**src/rtl/mux4by16_arb.sv**
```systemverilog
// Round-robin, packet-locking arbiter in front of a shared 4:1 word mux.
// The granted word lands in a single-entry valid/ready output register.
module mux4by16_arb #(
    parameter int unsigned WIDTH = 16
) (
    input  logic             clk,
    input  logic             reset_n,
    input  logic [3:0]       req,
    input  logic [3:0]       last,
    input  logic [WIDTH-1:0] d0,
    input  logic [WIDTH-1:0] d1,
    input  logic [WIDTH-1:0] d2,
    input  logic [WIDTH-1:0] d3,
    output logic [3:0]       gnt,
    output logic [1:0]       sel,
    output logic             out_valid,
    output logic [WIDTH-1:0] out_data,
    output logic             out_last,
    input  logic             out_ready,
    output logic             busy
);

    typedef enum logic {
        IDLE = 1'b0,
        OWN  = 1'b1
    } state_t;

    state_t           state_q, state_d;
    logic [1:0]       owner_q, owner_d;
    logic [1:0]       ptr_q, ptr_d;
    logic             out_valid_q, out_valid_d;
    logic [WIDTH-1:0] out_data_q, out_data_d;
    logic             out_last_q, out_last_d;

    logic [3:0]       req_rot;
    logic [1:0]       win_off;
    logic [1:0]       winner;
    logic             room;
    logic             take;
    logic [WIDTH-1:0] mux_word;

    // Rotate req so bit 0 is the requester at ptr; the first set bit wins.
    always_comb begin
        req_rot = 4'({req, req} >> ptr_q);
        if (req_rot[0])      win_off = 2'd0;
        else if (req_rot[1]) win_off = 2'd1;
        else if (req_rot[2]) win_off = 2'd2;
        else                 win_off = 2'd3;
        winner = ptr_q + win_off;
    end

    always_comb begin
        case (owner_q)
            2'd0:    mux_word = d0;
            2'd1:    mux_word = d1;
            2'd2:    mux_word = d2;
            default: mux_word = d3;
        endcase
    end

    assign room = !out_valid_q || out_ready;
    assign take = (state_q == OWN) && req[owner_q] && room;
    assign gnt  = take ? (4'b0001 << owner_q) : 4'b0000;

    always_comb begin
        state_d     = state_q;
        owner_d     = owner_q;
        ptr_d       = ptr_q;
        out_valid_d = out_valid_q;
        out_data_d  = out_data_q;
        out_last_d  = out_last_q;

        if (state_q == IDLE) begin
            if (req != 4'b0000) begin
                owner_d = winner;
                state_d = OWN;
            end
        end else if (take && last[owner_q]) begin
            state_d = IDLE;
            ptr_d   = owner_q + 2'd1;
        end

        // Accepting a new word and draining the old one can share an edge.
        if (take) begin
            out_valid_d = 1'b1;
            out_data_d  = mux_word;
            out_last_d  = last[owner_q];
        end else if (out_ready) begin
            out_valid_d = 1'b0;
        end
    end

    always_ff @(posedge clk or negedge reset_n) begin
        if (!reset_n) begin
            state_q     <= IDLE;
            owner_q     <= '0;
            ptr_q       <= '0;
            out_valid_q <= 1'b0;
            out_data_q  <= '0;
            out_last_q  <= 1'b0;
        end else begin
            state_q     <= state_d;
            owner_q     <= owner_d;
            ptr_q       <= ptr_d;
            out_valid_q <= out_valid_d;
            out_data_q  <= out_data_d;
            out_last_q  <= out_last_d;
        end
    end

    assign sel       = owner_q;
    assign busy      = (state_q == OWN);
    assign out_valid = out_valid_q;
    assign out_data  = out_data_q;
    assign out_last  = out_last_q;

endmodule

```
**config.mk**
```make
export PLATFORM = ihp-sg13g2
export DESIGN_NAME = mux4by16_arb
export DESIGN_NICKNAME = d
export VERILOG_FILES = /design/src/rtl/mux4by16_arb.sv
export SDC_FILE = /design/constraint.sdc
export NUM_CORES = 1
export LEC_CHECK = 0
export BUFFER_PORTS_ARGS = -buffer_cell sg13g2_buf_2
export CAP_MARGIN = 30
export CORE_MARGIN = 25
export CORE_UTILIZATION = 44
export DETAILED_ROUTE_END_ITERATION = 10
export PLACE_DENSITY = 0.84
export SYNTH_ARGS = -nofsm -noshare
export SYNTH_HDL_FRONTEND = slang
export SYNTH_SLANG_ARGS = --single-unit
```
**constraint.sdc**
```tcl
create_clock -name clk -period 1.9 [get_ports clk]
set_clock_uncertainty 0.2 [all_clocks]
set_input_delay 0.095 -clock clk [delete_from_list [all_inputs] [get_ports clk]]
set_output_delay 0.095 -clock clk [all_outputs]
set_load 0.02 [all_outputs]
```
# Word level (Yosys, flattened, before mapping)
# Index checks and enable logic that the tools add are counted.
[op_classes] addsub=2 n_mul=0 div_mod_pow=0 n_lt_le_gt_ge=1 eq_ne=2 shift=2 muxes=14 bitwise_logic=1 reduce_logical=10
[ops] op="one-hot mux 16 bit (3 select lines)" n=1
[ops] op="two-way mux 1 bit" n=8
[ops] op=">> shifter 8 x 2 -> 3 bit" n=1
[ops] op="binary-select mux 1 bit (select 2 bit)" n=2
[ops] op="two-way mux 2 bit" n=2
[ops] op="two-way mux 4 bit" n=1
[ops] op="AND reduction 2 bit" n=2
[ops] op="nonzero test 4 bit" n=1
[ops] op="left shift 1 x 2 -> 4 bit, first input constant" n=1
[ops] op="logical AND 1 bit" n=3
[ops] op="< comparator 2 x 3 -> 1 bit, second input constant" n=1
[ops] op="adder 2 x 1 -> 2 bit, second input constant" n=1
[ops] op="adder 2 bit" n=1
[ops] op="== test 2 x 1 -> 1 bit, second input constant" n=1
[ops] op="== test 2 bit, second input constant" n=1
[ops] op="logical NOT 2 bit" n=1
[ops] op="nonzero test 2 bit" n=1
[ops] op="logical NOT 1 bit" n=1
[ops] op="logical OR 1 bit" n=1
[ops] op="inverter 1 bit" n=1
[word_totals] reg_bits=23 latch_bits=0 ram_bits=0 rom_bits=0 input_bits=75 out_inout_bits=25 elab_cells=38 mem_count=0

# Longest topological paths before layout
# Gate-level depths: netlist of run 1.
[logic_depth] ltp_word=7 depth_mapped=7 ltp_nobuf=4

# Worst setup path after synthesis of run 1
# No wires, ideal clock.
[synth_path] kind="register to register" from="register owner_q[1], in the netlist sel[1]" to="register out_data_q[10], in the netlist out_data[10]" setup_ns=0.122 arrival_ns=1.091 t_required_ns=1.578 slack_ns=0.487 path_stages_with_launch=8 path_buffers=3 synth_period_minus_slack_ns=1.413 path_cell_list="dfrbpq_1 -> buf_8 -> mux2_2 -> and3_2 -> o21ai_1 -> buf_8 -> buf_16 -> mux2_1"
[synth_via] elab_chain_len=4 elab_cells_between_ends=8 cone_classes="eq/ne (2); mux (3); reduce/logical (3)"
[synth_rtl] item="start: declaration" line_no="29" text="logic [1:0] owner_q, owner_d;"
[synth_rtl] item="start signal: assignment" line_no="103" text="owner_q <= owner_d;"
[synth_rtl] item="binary-select mux 1 bit (select 2 bit)" line_no="62" text="assign take = (state_q == OWN) && req[owner_q] && room;"
[synth_rtl] item="two-way mux 1 bit (implied by the code)" line_no="62"
[synth_rtl] item="logical AND 1 bit (2 in series)" line_no="62"
[synth_rtl] item="end signal: assignment" line_no="106" text="out_data_q <= out_data_d;"
[synth_rtl] item="end: declaration" line_no="32" text="logic [WIDTH-1:0] out_data_q, out_data_d;"
# Parallel ways exist; a longest one is shown, timed or not. The select of a mux whose other input is x is not followed.
# A chain may end at the register's enable or synchronous reset.

# Worst setup path after layout of run 1
[layout_path] from="input port out_ready" to="register out_data_q[1], in the netlist out_data[1]"
[layout_via] elab_chain_len=2
[layout_rtl] item="start: declaration" line_no="19" text="input logic out_ready,"
[layout_rtl] item="logical OR 1 bit" line_no="61" text="assign room = !out_valid_q || out_ready;"
[layout_rtl] item="logical AND 1 bit" line_no="62"
# Every way passes these cells.

==> results of run 1 <==
cell usage after synthesis, types with 3 or more instances:
master	instances	share of area, %
sg13g2_dfrbpq_1	23	42
sg13g2_nand3_1	3	1.0
sg13g2_inv_1	3	0.60
sg13g2_mux2_1	24	16
sg13g2_nor2_1	6	1.6
sg13g2_a21o_1	3	1.4
sg13g2_buf_1	3	0.81
sg13g2_mux4_1	16	23
sg13g2_nand2_1	5	1.3
sg13g2_nor4_1	4	1.6
sg13g2_a221oi_1	3	1.6
sg13g2_nand2b_1	3	1.0
timing repair:
action / in CTS / in global routing
setup buffers: 0 / 0
setup endpoints to repair: 0 / 0
hold buffers: 4 / 0
endpoints found under the hold margin: 5 / 0
report_power, final:
group          total (mW)  switching [mW]  internal, mW
combinational        1.41           0.589         0.823
sequential           1.12           0.114          1.00
clock               0.197          0.0980        0.0984
total                2.73           0.801          1.93
flip-flops by register name (all words and copies together) (netlist names):
name / cells
sel: 2
ptr_q: 2
out_valid: 1
out_last: 1
busy: 1
out_data: 16
layer usage:
metal	vias to the layer above	part of all wire, %
Metal5	-	0
Metal3	16	49
Metal2	572	50
Metal1	695	-
Metal4	0	1.3
critical path, delay by kind of cell:
kind | cells | cell delay [ps]
AO/OA/AOI/OAI | 1 | 210
buffers and inverters | 3 | 710
multiplexers | 1 | 220
AND/OR/NAND/NOR | 2 | 290
layout by cell type (no fill, tap or decap), types with 2 or more instances in the layout:
master / netlist / routed
sg13g2_buf_1: 3 / 13
sg13g2_nand3_1: 3 / 3
sg13g2_a21o_1: 3 / 3
sg13g2_mux4_1: 16 / 16
sg13g2_a21oi_1: 2 / 2
sg13g2_o21ai_1: 2 / 2
sg13g2_mux2_1: 24 / 24
sg13g2_buf_4: 0 / 5
sg13g2_nor4_1: 4 / 4
sg13g2_nor2_1: 6 / 6
sg13g2_inv_1: 3 / 4
sg13g2_dfrbpq_1: 23 / 23
sg13g2_buf_2: 2 / 99
sg13g2_and3_2: 2 / 2
sg13g2_nand2_1: 5 / 5
sg13g2_dlygate4sd3_1: 0 / 4
sg13g2_a221oi_1: 3 / 3
sg13g2_nand2b_1: 3 / 3
sg13g2_nor2b_1: 2 / 2
worst max path at each step:
stage,start,endpoint,cells past startpoint
5_1_grt,sel[0],out_data[8],5
2_1_floorplan,sel[1],out_data[10],7
6_report,out_ready,out_data[1],7
4_1_cts,out_ready,out_data[1],7
3_5_place_dp,sel[1],out_data[1],5
3_3_place_gp,sel[1],out_data[6],5
cell families (layout without fill, tap and decap cells):
| group | after synthesis | after routing |
|---|---|---|
| AND/OR/NAND/NOR | 26 | 26 |
| AO/OA/AOI/OAI | 10 | 10 |
| XOR/XNOR | 1 | 1 |
| buffers and inverters | 11 | 125 |
| multiplexers | 41 | 41 |
| flip-flops | 23 | 23 |
cell type report:
type                       instances  area, um2
inverter                           3       16.3
timing repair buffer             116       1060
multi-input combinational         78       1430
sequential                        23       1130
clock inverter                     1       5.44
clock buffer                       5       72.6
fill                             299       2170
==> results.txt, run 1 <==
- The critical path in this run is classified as in2reg.
- Detailed placement ended at an HPWL of 6.79 mm.
* Dominant combinational cell family by area after synthesis: multiplexers
- Smallest setup slack after layout: 247 ps
- GR Overflow Total: 0
- At the worst endpoint, the arrival time is 1520 ps.
- The pre-antenna-repair detailed-routing pass consisted of 4 iterations.
- From left edge to right edge, the die measures 128 um.
- Status: finished, final reports clean
- After routing, the total negative slack on setup checks comes to 0 ps.
- Metal3 Track Usage GR: 10.5%
- Peak clock frequency supported by timing: 605 MHz
- Number of standard cells after synthesis: 112
- After the last flow step, the layout net total stands at 302.
- In this run the register-to-register setup slack is 280 ps.
* Portion of netlist area occupied by mux cells: 39.4%
* Number of standard cells in the final layout excluding fillers: 226
- Max-cap violations in this run came to 0.
- The endpoint identified for the worst register-to-register timing path is out_data[1].
- Of the total synthesized cell area, the portion taken by AND, OR, NAND and NOR gates is 8.52%.
- Share of post-route cells with drive strength above 1: 47.3%
* GRT busiest layer: Metal2
- Along the worst path, the maximum fanout reaches 8.
* Count of input and output buffers: 99
- Number of antenna cells inserted: 0
* Most used flip-flop cell after synthesis: sg13g2_dfrbpq_1
- The number of nets in the synthesized netlist is 187.
- Startpoint of the worst hold path: req[3]
- Detail Route Metal4 WL: 100 um
* Detailed-routing wirelength on Metal2: 3.80 mm
* Number of nets still failing antenna checks after routing: 0
- Including well taps, the total number of placed cells is 216.
* Pwr Density: 736 nW/um2
* Compound-gate portion of the synthesized area: 4.36%
* Metal4 track utilization from global routing: 0%
* Initial standard-cell utilization of the core: 46.0%
- Metal2 capacity usage during global routing: 14.5%
- For this design the top-level I/O count stands at 100.
* Transition time at the pin with the least slew margin: 317 ps
- Global-route wire length before repair: 10.5 mm
- Min Tclk post-route: 1650 ps
- Number of clock sinks: 23
* Hold Path Depth: 3
* Crit-path max cell delay: 360 ps
- Across every metal layer, demand over resource in global routing totals 6.14%.
- Fin. Hold Viols: 0
- The path with the worst hold slack has its endpoint at sel[1].
- Row generation in the floorplan step produced 20 rows.
* Worst EP required: 1770 ps
* Count of unique library cells instantiated by Yosys: 22
- CP startpoint kind: input pin
- Routed len/inst: 33.5 um
- Initial antenna violation count: 0
- The finished cells cover 3710 um2.
- Number of CTS-inserted buffers: 5
- In this run the worst hold path is classified as in2reg.
- Once placement finished, the instance area stood at 3560 um2.
* Routability congestion estimate: 0.617
* Type of element capturing the critical path: register
* Synthesis Warnings: 1
- Pin count of the biggest net entering global routing: 9
* Metal3 routed WL: 3.68 mm
- The number of cells on the worst reg-to-reg path is 5.
* Largest buffer count on any clock path: 2
- After the first detailed-routing iteration, the DRC count stood at 47.
- Setup repair after global routing left no endpoint under its margin.
- Max-fanout violation count: 0
- Crit Reg-Reg Startpoint: sel[1]
- Count of endpoints failing setup in the final report: 0
- Root buffer cell: sg13g2_buf_4
- Timing analysis after detailed placement gives a worst setup slack of 276 ps.
* Final Slew Violations: 0
- Slew margin rel.: 87.4%
- Cell Chain, Critical Path: dlygate4sd3_1, buf_2, nand2b_1, and3_2, o21ai_1, buf_1, mux2_1
- Number of well taps: 0
- Residual DRC: 0
- Worst Hold Slack: 5.54 ps
* TritonCTS clock tree: done
- Post-Syn Area: 2700 um2
- After detailed routing, the number of vias per cell comes to 5.68.
- Number of global-route vias before repair: 1404
- Via count: 1283
- Of the synthesized area, sequential elements account for 41.7%.
- Overall die area: 16500 um2
* Critical-path cell with the highest stage delay: sg13g2_dlygate4sd3_1
- Worst-path clk slew: 40 ps
- The H-tree was split into 2 levels.
- Lkg Pwr: 162 nW
* Register bit total from synthesis: 23
* Floorplan Core Area: 5880 um2
- Utilization after layout: 63.1%
- P&R area growth vs syn: 37.1%
- Total power of the final layout: 2.73 mW
- The synthesized netlist devotes 0.537% of its cell area to XOR and XNOR gates.
* Post-cts gate resize count: 0
- The die is 128 um tall.
- Maximum vdd ir drop: 3.40 mV
- Post-detailed-routing wire length: 7.58 mm
* Post-Synthesis Mean Instance Area: 24.1 um2
- Period utilization: 87.0%
- Clock network latency to the later pin of the worst-skew pair: 190 ps
(Power assumes the default switching activity.)
==> inputs of run 2 (changes only) <==
--- a/config.mk
+++ b/config.mk
@@ -5,6 +5,7 @@
 export SDC_FILE = /design/constraint.sdc
 export NUM_CORES = 1
 export LEC_CHECK = 0
+export ABC_AREA = 1
 export BUFFER_PORTS_ARGS = -buffer_cell sg13g2_buf_2
 export CAP_MARGIN = 30
 export CORE_MARGIN = 25
==> run 2 against run 1 <==
Total power grew 2.3%. Sequential share of layout area shrank 2.2 points. Hold slack lost 3.9 ps. Via count grew 34%. Maximum frequency shrank 4.7%. Sequential power is essentially flat. First-iteration DRC count grew to 2.7 times the previous value. Critical path type is now reg2reg. Flip-flop and latch count is the same. Synthesized cell count grew 72%. Global-route usage grew 0.92 points. Synthesized area grew 1.6%.
==> results.txt, run 2 <==
- Post-CTS timing repair inserted 0 buffers for setup.
* Worst-path clk slew: 40 ps
* Detail Route Metal4 WL: 147 um
- In the synthesized netlist the dominant register cell turns out to be sg13g2_dfrbpq_1.
- The count of nets left with antenna violations once routing finished came out at 0.
- Commonest cells after routing, fill and taps aside: 102 x sg13g2_buf_2, 51 x sg13g2_nand2_1, 23 x sg13g2_dfrbpq_1, 22 x sg13g2_a22oi_1, 17 x sg13g2_dlygate4sd3_1
* Post-detailed-placement half-perimeter wirelength: 7.10 mm
- Top Family by Delay on Critical Path: buffers and inverters
- Vias per std cell: 5.36
* P&R area growth vs syn: 45.7%
- For this run, the top clock speed supported by timing is 577 MHz.
- The number of antenna diodes in the final layout is 0.
* Row cnt: 20
- For this run, the number of Yosys warnings is 1.
- The count of pins over their slew limit came to 0.
- Lkg Pwr: 147 nW
* TritonCTS clock tree: done
- Synth top cells by count: 51 x sg13g2_nand2_1, 23 x sg13g2_dfrbpq_1, 22 x sg13g2_a22oi_1
- The clock period could shrink to 1730 ps.
* CTS H-Tree Depth: 2
- When the netlist entered floorplanning its net count stood at 268.
- Initial standard-cell utilization of the core: 46.4%
- CP startpoint kind: register
- Initial antenna violation count: 0
- Via count: 1725
- Sum Neg Setup Slack: 0 ps
- In this design, the stage delay of the slowest critical-path cell is 380 ps.
* Library cell with the largest summed area after synthesis: sg13g2_dfrbpq_1
- Global-route wire length before repair: 12.6 mm
* Slew margin rel.: 91.2%
- In this run, the number of DRC markers left after iteration 0 of detailed routing was 129.
- Number of well taps: 0
- In this run the vertical extent of the chip is 129 um.
- Setup repair after global routing left no endpoint under its margin.
- The critical path contains buffers and inverters numbering 4 combined.
* Ranking of synthesized cells by area: sg13g2_dfrbpq_1 41%, sg13g2_nand2_1 13%, sg13g2_a22oi_1 8.7%
- Detailed-routing wirelength on Metal2: 4.60 mm
- Count of input and output buffers: 99
* Drt first pass iters: 4
- The flow ran to the end, and the final reports show no timing, DRC or antenna violations.
* Metal3 routed WL: 3.98 mm
- Routed signal wires occupy layers up through Metal4.
* Finished Cell Area: 4000 um2
* Post-Syn Area: 2750 um2
* Transition time at the pin with the least slew margin: 220 ps
- After layout, the worst path uses 91.2% of the clock period.
- Leading cell type in the layout, fill and taps excluded: sg13g2_buf_2
* Number of standard cells after synthesis: 193
* Data arrival time at the worst-slack endpoint: 1610 ps
- Floorplan Core Area: 5910 um2
* Filler Cells Inserted: 314
- Pwr Density: 697 nW/um2
- Counting every sink on the clock net gives 23.
- Entering global routing, the biggest net connects 9 pins.
- Count of unique library cells instantiated by Yosys: 24
- Number of global-route vias before repair: 1805
- Type of element capturing the critical path: register
* Largest fanout on the critical path: 8
- Across the run, the number of max-cap violations was 0.
* Residual DRC: 0
- In this run the worst hold path is classified as in2reg.
- At the worst endpoint, the required time is 1780 ps.
- Flip-flop count of the largest register, all copies and words added: 16
- Post-Synthesis Mean Instance Area: 14.2 um2
- Class of the most critical setup path: reg2reg
* Clock network latency to the later pin of the worst-skew pair: 190 ps
* Share of post-route cells with drive strength above 1: 40.4%
* Sequential share of the synthesized area: 41.0%
* Post-detailed-routing wire length: 8.72 mm
- The synthesized design contains 23 register bits.
- Routability congestion estimate: 0.582
* Root buffer cell: sg13g2_buf_4
- Timing analysis after detailed placement gives a worst setup slack of 248 ps.
- Overall die area: 16600 um2
- Critical-path cell with the highest stage delay: sg13g2_dlygate4sd3_1
- I/O pins: 100
* Count of endpoints failing setup in the final report: 0
* Max-fanout violation count: 0
- Most common cell on crit path: sg13g2_buf_1
- Number of CTS-inserted buffers: 5
- Die Span X: 129 um
- Across every metal layer, demand over resource in global routing totals 7.06%.
- After synthesis, the largest area contributor takes up 41.0% of total cell area.
- Most frequent cell after synthesis: sg13g2_nand2_1
- The hold violation count in the final report is 0.
- Area after detailed placement: 3640 um2
- Smallest setup slack after layout: 166 ps
* GR Overflow Total: 0
- Largest buffer count on any clock path: 2
- Dividing the detail-routed wire length by the instance count gives 27.1 um.
- VDD sags by at most 4.92 mV.
* Nets: 398
* Cell Chain, Critical Path: inv_1, nor2_1, buf_1, buf_1, nand2_1, nand4_1, dlygate4sd3_1, mux2_1
## run 2: per-stage QoR
step,utilization [%],hold slack (ps),total power [mW],std cells
4_1_cts,67.6,2.39,2.78,322
3_3_place_gp,61.6,86.7,2.43,299
3_5_place_dp,61.6,90.5,2.46,299
6_report,67.7,1.62,2.79,322
5_1_grt,67.7,5.61,2.98,322
2_1_floorplan,-,-7.99,2.06,193
## run 2: where the power goes
group          internal (mW)  switching [mW]  total, mW
Clock                 0.0987           0.108      0.207
Combinational          0.681           0.799       1.48
Sequential             0.994           0.110       1.10
## run 2: path summary, 6_finish.rpt
| kind | start | cells after the start | slack (ps) | to |
|---|---|---|---|---|
| max | sel[0] | 8 | 170 | out_data[15] |
| min | d1[9] | 4 | 2 | out_data[9] |
| max reg2reg | sel[0] | 8 | 170 | out_data[15] |
| min reg2reg | out_last | 2 | 110 | out_last |
| max in group asynchronous | reset_n | 4 | 750 | out_data[7] |
| min in group asynchronous | reset_n | 2 | 250 | sel[1] |
## run 2: what timing repair did
| item | in CTS | in global routing |
|---|---|---|
| endpoints found under the hold margin | 11 | 0 |
| gates resized for setup | 0 | 1 |
| setup endpoints to repair | 0 | 1 |
| hold buffers | 17 | 0 |
## run 2: area by class of cell
class	count	area, um2	area share [%]
clock buffers	5	72.6	1.81
flip-flops and latches	23	1130	28.2
clock inverters	1	5.44	0.136
multi-input cells	149	1430	35.8
inverters	11	61.7	1.54
repair buffers	133	1300	32.6
## run 2: cells by family (layout without fill, tap and decap cells)
kind of cell	count (synthesis)	in the layout	synth area share, %
xor gates and xnor gates	1	1	0.529
and+or+nand+nor	104	104	31.6
DFF	23	23	41.0
buffers and inverters	21	150	7.00
AOI/OAI and AO/OA	38	38	15.9
muxes	6	6	3.96
## run 2: routing by layer
| layer | up-vias | track usage (%) |
|---|---|---|
| Metal1 | 927 | - |
| Metal2 | 769 | 17.8 |
| Metal3 | 29 | 11.2 |
| Metal4 | 0 | 0 |
| Metal5 | - | 0 |
## run 2: worst register-to-register path, stage by stage (launching register included)
cell	delay, ps
sg13g2_dfrbpq_1	270
sg13g2_inv_1	60
sg13g2_nor2_1	80
sg13g2_buf_1	190
sg13g2_buf_1	180
sg13g2_nand2_1	100
sg13g2_nand4_1	70
sg13g2_dlygate4sd3_1	380
sg13g2_mux2_1	90
==> inputs of run 3 (changes only) <==
--- a/config.mk
+++ b/config.mk
@@ -11,7 +11,7 @@
 export CORE_MARGIN = 25
 export CORE_UTILIZATION = 44
 export DETAILED_ROUTE_END_ITERATION = 10
-export PLACE_DENSITY = 0.84
+export PLACE_DENSITY = 0.9
 export SYNTH_ARGS = -nofsm -noshare
 export SYNTH_HDL_FRONTEND = slang
 export SYNTH_SLANG_ARGS = --single-unit
==> run 3 against run 2 <==
Utilization down 0.43 points. Largest power group unchanged. Critical path depth up 1. Routed wire length up 0.22%. Cell area down 0.63%. Non-clock buffer count down 1. Setup slack worse by 3.2 ps. Hold slack better by 2.9 ps.
==> results.txt, run 3 (synthesis gave the netlist of run 2 again) <==
- The run finished with clean final reports.
- CP startpoint kind: register
* Detailed-routing wirelength on Metal2: 4.52 mm
* Floorplan Core Area: 5910 um2
* Top routing layer used: Metal4
- After clock tree synthesis, the setup repair step added 0 buffers.
- For the final routed database, the setup TNS stands at 0 ps.
* Violation count after the first detailed-route iteration: 100
- With fillers left out, the area of the finished cells amounts to 3980 um2.
- Initial antenna violation count: 0
- Metal3 routed WL: 3.90 mm
- The via count of the first global-routing pass was 1785.
* Routed len/inst: 27.2 um
- Drt first pass iters: 4
- Leading cell type in the layout, fill and taps excluded: sg13g2_buf_2
- Across all layers, the routed design uses 1793 vias.
* TritonCTS clock tree: done
* Count of endpoints failing setup in the final report: 0
- Summed over all nets, wire length on Metal4 after detailed routing comes to 322 um.
* Share of post-route cells with drive strength above 1: 40.8%
- At the worst endpoint, the required time is 1770 ps.
- For the worst-skew pair, the clock arrives at the later sink with an insertion delay of 190 ps.
- After layout, the design draws a total of 2.75 mW.
- Number of well taps: 0
- Slew margin rel.: 90.4%
* Lkg Pwr: 150 nW
* Peak clock frequency supported by timing: 576 MHz
- Pin placement for this block handled 100 I/O pins.
- P&R area growth vs syn: 44.8%
- In the routed design, unresolved DRC markers number 0.
* Row cnt: 20
* Initial standard-cell utilization of the core: 46.4%
- Maximum vdd ir drop: 5.85 mV
- During placement, the flow inserted port buffers numbering 99.
- The worst setup path is captured at a register.
- Data on the critical path arrives at its endpoint at 1610 ps.
- Min Tclk post-route: 1740 ps
- Largest fanout on the critical path: 8
* Global-route wire length before repair: 12.5 mm
- Counting the fill cells in the layout gives 306.
- Post-detailed-routing wire length: 8.74 mm
* Utilization after layout: 67.2%
* Vias per std cell: 5.59
- CTS H-Tree Depth: 2
- Routability-driven placement finished with a final weighted congestion of 0.586.
- Type of the most critical hold path: in2reg
- Global routing used 6.99% of the available tracks across all layers.
* Number of standard cells in the final layout excluding fillers: 321
- Number of clock sinks: 23
- Class of the most critical setup path: reg2reg
- The number of antenna diodes in the final layout is 0.
* Number of CTS-inserted buffers: 5
- The count of pins over their slew limit is 0.
- The cell sitting at the root of the clock tree is a sg13g2_buf_4.
* Transition time at the pin with the least slew margin: 242 ps
- For this run, the post-layout net count is 397.
* Number of nets still failing antenna checks after routing: 0
- Once detailed placement completed, the half-perimeter wirelength came to 7.27 mm.
- Setup repair after global routing left no endpoint under its margin.
* Max-capacitance violation count: 0
* Pwr Density: 690 nW/um2
* Area after detailed placement: 3650 um2
- After clock tree synthesis, the clock-pin slew on the worst setup and hold paths is 50 ps.
* Die Span X: 129 um
- GR Overflow Total: 0
* Multi-input gate area in the final layout: 1430 um2
- Flip-flop count of the largest register, all copies and words added: 16
* Largest buffer count on any clock path: 2
- Cells after DPL: 300
- In the finished design, the share of the clock period the worst path needs comes to 91.4%.
- The hold violation count in the final report was 0.
* Chip height: 129 um
- Sequential cell area: 1130 um2
* Overall die area: 16600 um2
* Pin count of the biggest net entering global routing: 9
* Commonest cells after routing, fill and taps aside: 104 x sg13g2_buf_2, 51 x sg13g2_nand2_1, 23 x sg13g2_dfrbpq_1, 22 x sg13g2_a22oi_1, 15 x sg13g2_dlygate4sd3_1
- The number of max-fanout violations in the final report is 0.
run 3: metal layers:
metal / vias up / global-route usage, %
Metal4: 0 / 0
Metal2: 815 / 17.6
Metal5: - / 0
Metal3: 54 / 11.1
Metal1: 924 / -
run 3: critical path, cell delays in order (launching register included):
cell	delay, ps
sg13g2_dfrbpq_1	260
sg13g2_inv_1	50
sg13g2_nor2_1	80
sg13g2_buf_2	140
sg13g2_buf_2	140
sg13g2_buf_1	160
sg13g2_nand2_1	70
sg13g2_nand4_1	50
sg13g2_dlygate4sd3_1	370
sg13g2_mux2_1	90
run 3: final timing paths:
path	from	endpoint	slack, ps	depth (start not counted)
worst max-delay path	sel[0]	out_data[14]	160	9
worst min register to register	out_data[12]	out_data[12]	100	2
max in group asynchronous	reset_n	out_data[8]	740	4
worst min-delay path	d1[12]	out_data[12]	5	4
min in group asynchronous	reset_n	out_data[11]	270	2
worst max register to register	sel[0]	out_data[14]	160	9
run 3: power by group:
part / switching (mW) / internal, mW
Combinational: 0.783 / 0.658
Clock: 0.103 / 0.0986
Sequential: 0.109 / 0.994
Total: 0.995 / 1.75
run 3: cell type report:
class,instances,share of cell area (%)
Inverter,11,1.55
Timing Repair Buffer,132,32.3
Multi-Input combinational cell,149,35.9
Clock inverter,1,0.137
Clock buffer,5,1.82
Sequential cell,23,28.3
run 3: repair_timing:
item,4_1_cts,5_1_grt
setup endpoints to repair,0,1
hold buffers,15,0
gates resized for setup,0,4
hold endpoints to repair,12,0
run 3: metrics by stage:
step	hold WS, ps	worst slack, ps
2_1_floorplan	-7.99	593
3_3_place_gp	90.2	446
3_5_place_dp	94.0	397
4_1_cts	0.486	84.1
5_1_grt	4.36	30.8
6_report	4.53	163
